`config.mk`:
```
export PLATFORM = asap7
export DESIGN_NAME = fp16_add_scheduler
export DESIGN_NICKNAME = d
export VERILOG_FILES = /design/src/rtl/fp16_pkg.sv /design/src/rtl/fp16_sync_fifo.sv /design/src/rtl/fp16_add_scheduler.sv
export SDC_FILE = /design/constraint.sdc
export NUM_CORES = 1
export LEC_CHECK = 0
export BUFFER_PORTS_ARGS = -buffer_cell BUFx2_ASAP7_75t_R
export CORE_UTILIZATION = 51
export CORNER = BC
export DETAILED_ROUTE_END_ITERATION = 7
export GPL_TIMING_DRIVEN = 0
export HOLD_SLACK_MARGIN = 10.0
export PLACE_DENSITY = 0.9
export SYNTH_ARGS = -nofsm -noshare
export SYNTH_HDL_FRONTEND = slang
export SYNTH_SLANG_ARGS = --single-unit
```
`constraint.sdc`:
```
# times in ps, capacitances in fF
create_clock -name clk -period 260 [get_ports clk]
set_input_delay 52 -clock clk [delete_from_list [all_inputs] [get_ports clk]]
set_output_delay 52 -clock clk [all_outputs]
set_load 0.5 [all_outputs]
```
`src/rtl/fp16_pkg.sv`:
```
// Shared FP16 types and helpers for the adder scheduler codebase slice.
package fp16_pkg;

  localparam int unsigned FP16_W    = 16;
  localparam int unsigned FP16_SIGN = 15;

  typedef logic [FP16_W-1:0] fp16_t;

  function automatic fp16_t fp16_negate(input fp16_t x);
    fp16_t r;
    r            = x;
    r[FP16_SIGN] = ~x[FP16_SIGN];
    return r;
  endfunction

endpackage

```
`src/rtl/fp16_sync_fifo.sv`:
```
// Synchronous FIFO with extra pointer MSB for full/empty; push and pop may coincide when full.
module fp16_sync_fifo #(
  parameter int unsigned WIDTH = 16,
  parameter int unsigned DEPTH = 4
) (
  input  logic                     clk,
  input  logic                     rst,
  input  logic                     push,
  input  logic [WIDTH-1:0]         push_data,
  input  logic                     pop,
  output logic                     full,
  output logic                     empty,
  output logic [WIDTH-1:0]         head,
  output logic [$clog2(DEPTH):0]   count
);

  localparam int unsigned AW = $clog2(DEPTH);

  logic [WIDTH-1:0] mem_q [DEPTH];
  logic [AW:0]      wr_ptr_q, rd_ptr_q;
  logic             do_push, do_pop;

  assign empty   = (wr_ptr_q == rd_ptr_q);
  assign full    = (wr_ptr_q[AW] != rd_ptr_q[AW]) && (wr_ptr_q[AW-1:0] == rd_ptr_q[AW-1:0]);
  assign do_pop  = pop && !empty;
  // When full, the slot being written is the head being popped this same cycle.
  assign do_push = push && (!full || do_pop);
  assign head    = mem_q[rd_ptr_q[AW-1:0]];
  assign count   = wr_ptr_q - rd_ptr_q;

  always_ff @(posedge clk) begin
    if (rst) begin
      wr_ptr_q <= '0;
      rd_ptr_q <= '0;
    end else begin
      if (do_push) wr_ptr_q <= wr_ptr_q + 1'b1;
      if (do_pop)  rd_ptr_q <= rd_ptr_q + 1'b1;
    end
  end

  always_ff @(posedge clk) begin
    if (do_push) mem_q[wr_ptr_q[AW-1:0]] <= push_data;
  end

endmodule

```
`src/rtl/fp16_add_scheduler.sv`:
```
// Round-robin sharing of one FP16 adder among NREQ clients, with in-order tagged result return.
module fp16_add_scheduler
  import fp16_pkg::*;
#(
  parameter int unsigned NREQ  = 2,
  parameter int unsigned DEPTH = 4
) (
  input  logic                 clk,
  input  logic                 rst,
  input  logic [NREQ-1:0]      req_valid,
  output logic [NREQ-1:0]      req_ready,
  input  logic [NREQ*16-1:0]   req_a,
  input  logic [NREQ*16-1:0]   req_b,
  input  logic [NREQ-1:0]      req_sub,
  output logic                 add_valid,
  input  logic                 add_ready,
  output logic [15:0]          add_a,
  output logic [15:0]          add_b,
  input  logic                 sum_valid,
  input  logic [15:0]          sum,
  output logic [NREQ-1:0]      rsp_valid,
  input  logic [NREQ-1:0]      rsp_ready,
  output logic [15:0]          rsp_sum,
  output logic                 busy,
  output logic                 err
);

  localparam int unsigned TW = (NREQ > 1) ? $clog2(NREQ) : 1;
  localparam int unsigned CW = $clog2(DEPTH) + 1;

  logic [TW-1:0] rr_q, winner, cand;
  logic          found, accept, rsp_pop, sum_ok;
  logic [CW-1:0] inflight_q, inflight_d;
  logic          add_valid_q;
  fp16_t         add_a_q, add_b_q, sel_a, sel_b;
  logic          tag_full, tag_empty, res_full, res_empty;
  logic [TW-1:0] tag_head;
  fp16_t         res_head;
  logic [CW-1:0] tag_count, res_count;
  logic          err_q;

  always_comb begin
    found  = 1'b0;
    winner = '0;
    cand   = '0;
    for (int unsigned k = 0; k < NREQ; k++) begin
      cand = TW'((32'(rr_q) + k) % NREQ);
      if (!found && req_valid[cand]) begin
        found  = 1'b1;
        winner = cand;
      end
    end
  end

  assign accept = found && !rst && (!add_valid_q || add_ready) &&
                  (inflight_q < CW'(DEPTH)) && !tag_full;

  always_comb begin
    req_ready = '0;
    if (accept) req_ready[winner] = 1'b1;
  end

  always_comb begin
    sel_a = req_a[FP16_W*winner +: FP16_W];
    sel_b = req_b[FP16_W*winner +: FP16_W];
    if (req_sub[winner]) sel_b = fp16_negate(sel_b);
  end

  always_ff @(posedge clk) begin
    if (rst) begin
      add_valid_q <= 1'b0;
      add_a_q     <= '0;
      add_b_q     <= '0;
      rr_q        <= '0;
    end else if (accept) begin
      add_valid_q <= 1'b1;
      add_a_q     <= sel_a;
      add_b_q     <= sel_b;
      rr_q        <= (32'(winner) == NREQ - 1) ? '0 : winner + 1'b1;
    end else if (add_ready) begin
      add_valid_q <= 1'b0;
    end
  end

  assign add_valid = add_valid_q;
  assign add_a     = add_a_q;
  assign add_b     = add_b_q;

  // A sum is only legitimate if some issued tag is still waiting for its result.
  assign sum_ok  = sum_valid && !rst && (tag_count != res_count) && (!res_full || rsp_pop);
  assign rsp_pop = !rst && !res_empty && rsp_ready[tag_head];

  always_comb begin
    rsp_valid = '0;
    if (!res_empty) rsp_valid[tag_head] = 1'b1;
  end

  assign rsp_sum = res_empty ? '0 : res_head;

  always_comb begin
    inflight_d = inflight_q;
    unique case ({accept, rsp_pop})
      2'b10:   inflight_d = inflight_q + 1'b1;
      2'b01:   inflight_d = inflight_q - 1'b1;
      default: inflight_d = inflight_q;
    endcase
  end

  always_ff @(posedge clk) begin
    if (rst) begin
      inflight_q <= '0;
      err_q      <= 1'b0;
    end else begin
      inflight_q <= inflight_d;
      if (sum_valid && !sum_ok) err_q <= 1'b1;
    end
  end

  assign err  = err_q;
  assign busy = (inflight_q != '0) || add_valid_q;

  fp16_sync_fifo #(
    .WIDTH (TW),
    .DEPTH (DEPTH)
  ) u_tag_fifo (
    .clk       (clk),
    .rst       (rst),
    .push      (accept),
    .push_data (winner),
    .pop       (rsp_pop),
    .full      (tag_full),
    .empty     (tag_empty),
    .head      (tag_head),
    .count     (tag_count)
  );

  fp16_sync_fifo #(
    .WIDTH (FP16_W),
    .DEPTH (DEPTH)
  ) u_res_fifo (
    .clk       (clk),
    .rst       (rst),
    .push      (sum_ok),
    .push_data (sum),
    .pop       (rsp_pop && !tag_empty),
    .full      (res_full),
    .empty     (res_empty),
    .head      (res_head),
    .count     (res_count)
  );

endmodule

```
==> impl_metrics.toml, run 1 <==
[outcome]
status = "finished, violations left"
violations = "setup timing"

[global_routing]
grt_max_degree = 17
grt_pass1_vias = 6621
grt_pass1_wl_mm = 3.162
grt_use_total_pct = 10.84
grt.overflow.total = 0

[routing]
drc = 0
viasPerCell = 6.763
wl_mm = 2.090
num_vias = 6966
drt_first_iter_violations = 160
firstDrtPassIters = 4
wl_per_cell_um = 2.029
drtAntennaViolNets = 0

[run]
maxCapViolCount = 0

[place]
portBuffers = 143
detailed_place.area_um2 = 103.5
post-dp-hpwl_mm = 1.411
globalplace.congestion = 0.5861

[pwr]
p_per_area_nw_per_um2 = 23160
peakVddDrop_uv = 7407
total_power_mw = 2.719
leakage_nw = 86.41

[synthesis]
yosysTopAreaCellShare_pct = 39.66
yosysSeqAreaShare_pct = 39.66
synthFlopType = "DFFHQNx1"
synth_top_area_cell = "DFFHQNx1"
synth_common_cells = "NAND2x1, DFFHQNx1, OA21x2"
syn_inst = 705
ys_ff_latch = 122
syn_nets = 797
yosysWarnings = 1
ys_async_sr_fraction_pct = 0
synthTopCellsByArea = "DFFHQNx1, NAND2x1, OA21x2, OA211x2, AND2x2"
synthesis.area_um2 = 89.70
synth_area_per_cell_um2 = 0.1272
yosysMostFrequentCell = "NAND2x1"
ys_types = 29

[min_path]
hold_class = "in2reg"
min_from = "add_ready"

[die]
die_w_um = 15.26
fp.coreArea_um2 = 171.5
fp.dieH_um = 15.26
die_area_um2 = 232.9
start_util_pct = 52.31
std_cell_rows = 48
num_io_pins = 145

[cts]
clock_path_buffers = 2
clk_pin_slew_worst_paths_ps = 12
clk_latency_ps = 61
cts_tree = "done"
cts_made_buffers = 17
cts_sinks = 122
cts-root-buf = "BUFx4"
h-tree-depth = 4

[worst_setup_path]
r2r-start = "u_res_fifo.wr_ptr_q[0]"
crit_fanout = 7
cp.required_ps = 313
end_kind = "register"
cp.arrival_ps = 326
startpoint_type = "register"
crit_start = "u_res_fifo.wr_ptr_q[0]"
critical_path_class = "reg2reg"

[timing]
rsz0062_at_grt = "yes"
finalHoldViolCount = 0
setup_ws_ps = -12.83
fmax_mhz = 3665
setup_tns_ps = -653.6
fin_crit_sh_pct = 104.9
worst_pin_slew_ps = 46.63
relSlewSlack_pct = 85.43
min_period_ps = 272.8
clock_skew_ps = 4.285
drv_slew = 0
setup_viol = 85

[layout]
fin_nets = 1013
layout-drive-gt1-share_pct = 60.49
postLayoutCoreUtil_pct = 68.48
n_antenna_cell = 0
syn_to_final_growth_pct = 30.90
final_area_um2 = 117.4
==> metal layers <==
layer / track usage [%] / wire length, um / vias to the layer above
M1: - / - / 2732
M2: 21.72 / 680 / 3648
M3: 22.29 / 1062 / 505
M4: 5.685 / 275 / 81
M5: 3.074 / 73 / 0
M6: 0 / 0 / 0
M7: 0 / 0 / -
==> registers in the layout, summed over array words and instances, names as in the netlist, named ones only <==
register / count
u_res_fifo.mem_q: 64
add_a: 16
add_b: 16
u_tag_fifo.mem_q: 4
inflight_q: 3
u_res_fifo.rd_ptr_q: 3
u_res_fifo.wr_ptr_q: 3
u_tag_fifo.rd_ptr_q: 3
u_tag_fifo.wr_ptr_q: 3
add_valid: 1
err: 1
rr_q: 1
==> cell usage in the layout (no fill, tap or decap), types with 4 or more instances in the layout <==
cell type  instances
AND2x2            47
BUFx3             39
AND3x1             7
XNOR2x2           14
NAND2x1           88
BUFx2            183
BUFx10            16
BUFx4f             8
DFFHQNx2           7
OR3x1              7
NAND2x2           47
NOR2x1             7
OA211x2           66
AOI21x1            5
OA21x2            84
AO21x1            41
BUFx12             4
BUFx6f            19
XOR2x2             7
AO211x2            4
OAI21x1            5
INVx1             80
DFFHQNx1         115
==> report_power, final <==
part           total, mW  leakage (nW)  internal, mW  switching, mW
Combinational      0.746          62.7         0.480          0.266
Sequential          1.10          18.4         0.952          0.146
Clock              0.876          5.24         0.581          0.295
==> worst max-delay path: stages (launching register included) <==
cell and delay, ps:
DFFHQNx2 47, INVx3 10, NOR2x2 10, FAx1 19, XNOR2x2 25, XNOR2x2 26, XNOR2x1 24, AO211x2 20
AO21x1 17, BUFx6f 18, BUFx6f 18, NAND2x1 8, OA21x2 17
==> path summary, 6_finish.rpt <==
kind	slack, ps	cells after the start	end
max reg2reg	-13	12	u_res_fifo.mem_q[3][7]
min reg2reg	45	2	u_res_fifo.mem_q[3][1]
max	-13	12	u_res_fifo.mem_q[3][7]
min	13	3	add_valid
==> final cells by class <==
class,count,area [um^2]
Clock inverter,2,0.1458
Inverter,83,3.689
Buffer,46,4.768
Timing Repair Buffer,197,15.41
Sequential cell,122,35.68
Tap cell,96,2.799
Fill cell,720,54.05
Clock buffer,30,5.540
Multi-Input combinational cell,454,49.38
==> cells by family after synthesis <==
kind of cell | count (synthesis) | share of synthesized area, %
xor gates and xnor gates | 24 | 4.340
AOI/OAI and AO/OA | 212 | 25.50
adders and majority gates | 2 | 0.4551
DFF | 122 | 39.66
buffers and inverters | 129 | 8.534
and+or+nand+nor | 216 | 21.51
==> per-stage QoR <==
| stage | setup slack, ps | instances | hold WS [ps] |
|---|---|---|---|
| 2_1_floorplan | -19.30 | 705 | 43.15 |
| 5_1_grt | -15.80 | 1030 | 10.93 |
| 3_5_place_dp | -34.46 | 944 | 44.82 |
| 6_report | -12.83 | 1030 | 13.21 |
| 4_1_cts | -10.23 | 1017 | 10.19 |
| 3_3_place_gp | -32.26 | 944 | 44.61 |
==> repair_timing <==
action	CTS	global route
endpoints found under the hold margin	40	17
pin swaps	7	4
setup buffers	22	8
endpoints found under the setup margin	85	86
hold buffers	12	5
cloned	7	1
gates resized for setup	46	49
(Power assumes the default switching activity.)
==> run 2, diff against run 1 <==
==> constraint.sdc (replaced) <==
# times in ps, capacitances in fF
create_clock -name clk -period 260 [get_ports clk]
set_input_delay 26 -clock clk [delete_from_list [all_inputs] [get_ports clk]]
set_output_delay 26 -clock clk [all_outputs]
set_load 0.5 [all_outputs]
==> impl_metrics.toml, run 2 (synthesized netlist as in run 1, its figures left out) <==
[outcome]
status = "finished, violations left"
violations = "setup timing"

[cts]
cts_tree = "done"
clk_latency_ps = 65
cts_sinks = 122
h-tree-depth = 4
clk_pin_slew_worst_paths_ps = 10
cts-root-buf = "BUFx4"
cts_made_buffers = 17
clock_path_buffers = 2

[timing]
relSlewSlack_pct = 84.15
hold_slack_ps = 12.89
fin_crit_sh_pct = 104.3
setup_tns_ps = -304.6
finalHoldViolCount = 0
rsz0062_at_grt = "yes"
min_period_ps = 271.1
clock_skew_ps = 7.995
setup_viol = 65
fmax_mhz = 3689
worst_pin_slew_ps = 50.71
drv_slew = 0
setup_ws_ps = -11.09

[pwr]
p_switching_mw = 0.7307
swShare_pct = 26.36
power_frac_seq_pct = 39.6
p_per_area_nw_per_um2 = 22240
leakage_nw = 88.94
p_clk_share_pct = 31.8
combPwrFrac_pct = 28.6
peakVddDrop_uv = 7628
internal_power_mw = 2.041

[die]
start_util_pct = 52.31
fp.coreArea_um2 = 171.5
std_cell_rows = 48
num_io_pins = 145
fp.dieH_um = 15.26
die_w_um = 15.26
die_area_um2 = 232.9

[place]
post-dp-hpwl_mm = 1.411
globalplace.congestion = 0.5861
detailed_place.area_um2 = 103.5
portBuffers = 143

[worst_setup_path]
crit_fanout = 10
cp.required_ps = 311
crit_start = "u_res_fifo.wr_ptr_q[0]"
end_kind = "register"
r2r-start = "u_res_fifo.wr_ptr_q[0]"
cp.arrival_ps = 322
startpoint_type = "register"
critical_path_class = "reg2reg"

[run]
maxCapViolCount = 0

[min_path]
hold_class = "in2reg"
min_from = "req_b[13]"

[routing]
drtAntennaViolNets = 0
wl_per_cell_um = 2.129
num_vias = 7661
drt_first_iter_violations = 140
drc = 0
firstDrtPassIters = 4
viasPerCell = 6.714
wl_mm = 2.429

[global_routing]
grt.m2_usage_pct = 23.69
grt_pass1_vias = 7260
grt_pass1_wl_mm = 3.483
gr-usage-m3_pct = 25.65
gr-usage-m4_pct = 5.325
grt.overflow.total = 0
top_usage_layer = "M3"
grt_max_degree = 17
grt_use_total_pct = 11.94

[layout]
final_area_um2 = 124.6
layout_common_cells = "BUFx2, DFFHQNx1, NAND2x1, OA21x2, INVx1"
fin_nets = 1124
layout_commonest_cell = "BUFx2"
nFillCells = 639
syn_to_final_growth_pct = 38.95
layout-drive-gt1-share_pct = 64.02
largest_reg_flops = 64
n_antenna_cell = 0
[run 2: power by group through the flow]
| stage | sequential [mW] | combinational (mW) | clock [mW] |
|---|---|---|---|
| global route | 1.10 | 0.822 | 0.904 |
| detailed placement | 1.09 | 0.660 | 0 |
| floorplan | 1.08 | 0.542 | 0 |
| finish | 1.10 | 0.793 | 0.881 |
| CTS | 1.07 | 0.736 | 0.875 |
| global placement | 1.09 | 0.652 | 0 |
[run 2: critical path: stages (launching register included)]
cell      delay [ps]
DFFHQNx2          46
INVx3             10
NOR2x2            10
FAx1              19
XNOR2x2           25
XNOR2x2           26
XNOR2x1           24
AO211x2           20
AO21x1            17
BUFx6f            17
BUFx12f           16
NAND2x1            9
OA21x2            17
[run 2: final timing paths]
path | endpoint | slack [ps] | depth (start not counted)
worst max-delay path | u_res_fifo.mem_q[3][14] | -11 | 12
worst min register to register | u_res_fifo.mem_q[3][1] | 45 | 2
worst max register to register | u_res_fifo.mem_q[3][14] | -11 | 12
worst min-delay path | add_b[13] | 13 | 4
[run 2: metal layers]
layer	wire length, um	vias to the layer above
M6	0	0
M2	762	4038
M1	-	2953
M4	285	98
M5	82	0
M3	1298	572
M7	0	-
[run 2: metrics by stage]
stage          utilization, %  setup slack, ps  power, mW  std cells
6_report                72.69           -11.09      2.772       1141
5_1_grt                 72.69           -15.40      2.831       1141
4_1_cts                 70.25           -8.441      2.686       1114
3_5_place_dp            60.34           -34.46      1.748        944
3_3_place_gp            60.34           -32.26      1.737        944
2_1_floorplan               -           -19.30      1.621        705
[run 2: what timing repair did]
| action | CTS | global route |
|---|---|---|
| hold buffers | 118 | 16 |
| pin swaps | 7 | 8 |
| setup buffers | 14 | 9 |
| hold endpoints to repair | 101 | 9 |
| endpoints found under the setup margin | 76 | 83 |
| cloned | 6 | 2 |
| resized for setup | 28 | 45 |
[run 2: cell type report]
type | count | area [um^2] | area share [%]
Sequential cell | 122 | 35.66 | 28.61
Inverter | 83 | 3.689 | 2.960
Tap cell | 96 | 2.799 | 2.246
Buffer | 46 | 4.607 | 3.697
Clock buffer | 30 | 5.540 | 4.445
Clock inverter | 2 | 0.1458 | 0.1170
Multi-Input combinational cell | 454 | 48.97 | 39.30
Timing Repair Buffer | 308 | 23.21 | 18.62
==> run 3, diff against run 2 <==
==> constraint.sdc (replaced) <==
# times in ps, capacitances in fF
create_clock -name clk -period 245 [get_ports clk]
set_input_delay 24.5 -clock clk [delete_from_list [all_inputs] [get_ports clk]]
set_output_delay 24.5 -clock clk [all_outputs]
set_load 0.5 [all_outputs]
==> impl_metrics.toml, run 3 (synthesized netlist as in run 1, its figures left out) <==
[outcome]
status = "finished, violations left"
violations = "setup timing"

[pwr]
total_power_mw = 2.935
p_switching_mw = 0.7952
internal_power_mw = 2.140
combPwrFrac_pct = 29.0
swShare_pct = 27.09
peakVddDrop_uv = 9396
power_frac_seq_pct = 39.5
p_clk_share_pct = 31.4
leakage_nw = 89.58
p_per_area_nw_per_um2 = 23410

[timing]
worst_pin_slew_ps = 47.44
setup_ws_ps = -27.73
min_period_ps = 272.7
clock_skew_ps = 5.495
rsz0062_at_grt = "yes"
hold_slack_ps = 11.56
finalHoldViolCount = 0
fin_crit_sh_pct = 111.3
drv_slew = 0
setup_viol = 85
fmax_mhz = 3667
relSlewSlack_pct = 85.17

[cts]
cts_made_buffers = 17
clock_path_buffers = 2
h-tree-depth = 4
cts-root-buf = "BUFx4"
cts_tree = "done"
cts_sinks = 122
clk_latency_ps = 63
clk_pin_slew_worst_paths_ps = 11

[routing]
num_vias = 7813
drc = 0
firstDrtPassIters = 4
wl_mm = 2.420
drtAntennaViolNets = 0
wl_per_cell_um = 2.106
viasPerCell = 6.800
drt_first_iter_violations = 169

[min_path]
hold_class = "in2reg"

[global_routing]
top_usage_layer = "M3"
grt.overflow.total = 0
grt_use_total_pct = 12.64
gr-usage-m3_pct = 27.93
gr-usage-m4_pct = 5.462
grt.m2_usage_pct = 24.87
grt_pass1_wl_mm = 3.680
grt_pass1_vias = 7515
grt_max_degree = 17

[worst_setup_path]
end_kind = "register"
startpoint_type = "register"
cp.arrival_ps = 325
crit_fanout = 7
critical_path_class = "reg2reg"
cp.required_ps = 297

[die]
fp.dieH_um = 15.26
die_w_um = 15.26
start_util_pct = 52.31
fp.coreArea_um2 = 171.5
num_io_pins = 145
std_cell_rows = 48
die_area_um2 = 232.9

[place]
portBuffers = 143
globalplace.congestion = 0.5856
post-dp-hpwl_mm = 1.389

[layout]
nFillCells = 670
n_antenna_cell = 0
layout_commonest_cell = "BUFx2"
syn_to_final_growth_pct = 39.76
multi_input_area_um2 = 48.80
layout_common_cells = "BUFx2, DFFHQNx1, NAND2x1, OA21x2, INVx1"
layout-drive-gt1-share_pct = 64.01
fin_nets = 1133
largest_reg_flops = 64
regArea_um2 = 35.66

[run]
maxCapViolCount = 0
==> run 3: worst max-delay path, stage by stage (launching register included) <==
cell and delay [ps]:
DFFHQNx2 46, INVx3 10, NOR2x2 10, FAx1 19, XNOR2x2 26, XNOR2x2 26, XNOR2x1 24, AO211x2 20
AO21x2 27, BUFx6f 21, NAND2x1 10, OA21x2 17
==> run 3: repair_timing <==
item,CTS,global route
gates resized for setup,42,52
setup buffers,13,7
setup endpoints to repair,85,95
cloned,8,0
hold buffers,147,1
pin swaps,8,5
hold endpoints to repair,101,1
==> run 3: power groups by stage <==
stage	registers, mW	logic, mW	clock network, mW
after floorplan	1.14	0.576	0
after global placement	1.15	0.691	0
after detailed placement	1.15	0.700	0
after CTS	1.14	0.796	0.923
after global routing	1.17	0.883	0.949
final	1.16	0.852	0.922
==> run 3: cell type report <==
type	instances	area share, %
Clock inverter	6	0.4303
Inverter	83	2.943
Tap cell	96	2.233
Buffer	46	3.792
Timing Repair Buffer	317	19.19
Clock buffer	25	4.036
Sequential cell	122	28.45
Multi-Input combinational cell	454	38.93
==> run 3: metrics by stage <==
stage	util, %	instances	setup TNS, ps	instance area (um^2)	setup WS [ps]
2_1_floorplan	-	705	-1918	90.24	-34.30
3_3_place_gp	60.34	944	-2735	103.5	-48.53
3_5_place_dp	60.34	944	-2872	103.5	-50.30
4_1_cts	71.58	1143	-1371	122.7	-22.88
5_1_grt	73.11	1149	-2117	125.4	-35.60
6_report	73.11	1149	-1585	125.4	-27.73
==> run 3: final timing paths <==
check	from	depth (start not counted)	slack, ps	to
max	u_res_fifo.wr_ptr_q[0]	11	-28	u_res_fifo.mem_q[1][11]
min	req_b[12]	4	12	add_b[12]
max reg2reg	u_res_fifo.wr_ptr_q[0]	11	-28	u_res_fifo.mem_q[1][11]
min reg2reg	u_res_fifo.mem_q[3][13]	2	45	u_res_fifo.mem_q[3][13]
==> run 3: layer usage <==
metal	up-vias	wire, um
M7	-	0
M2	4102	747
M5	0	85
M1	2972	-
M6	0	0
M3	646	1288
M4	93	299
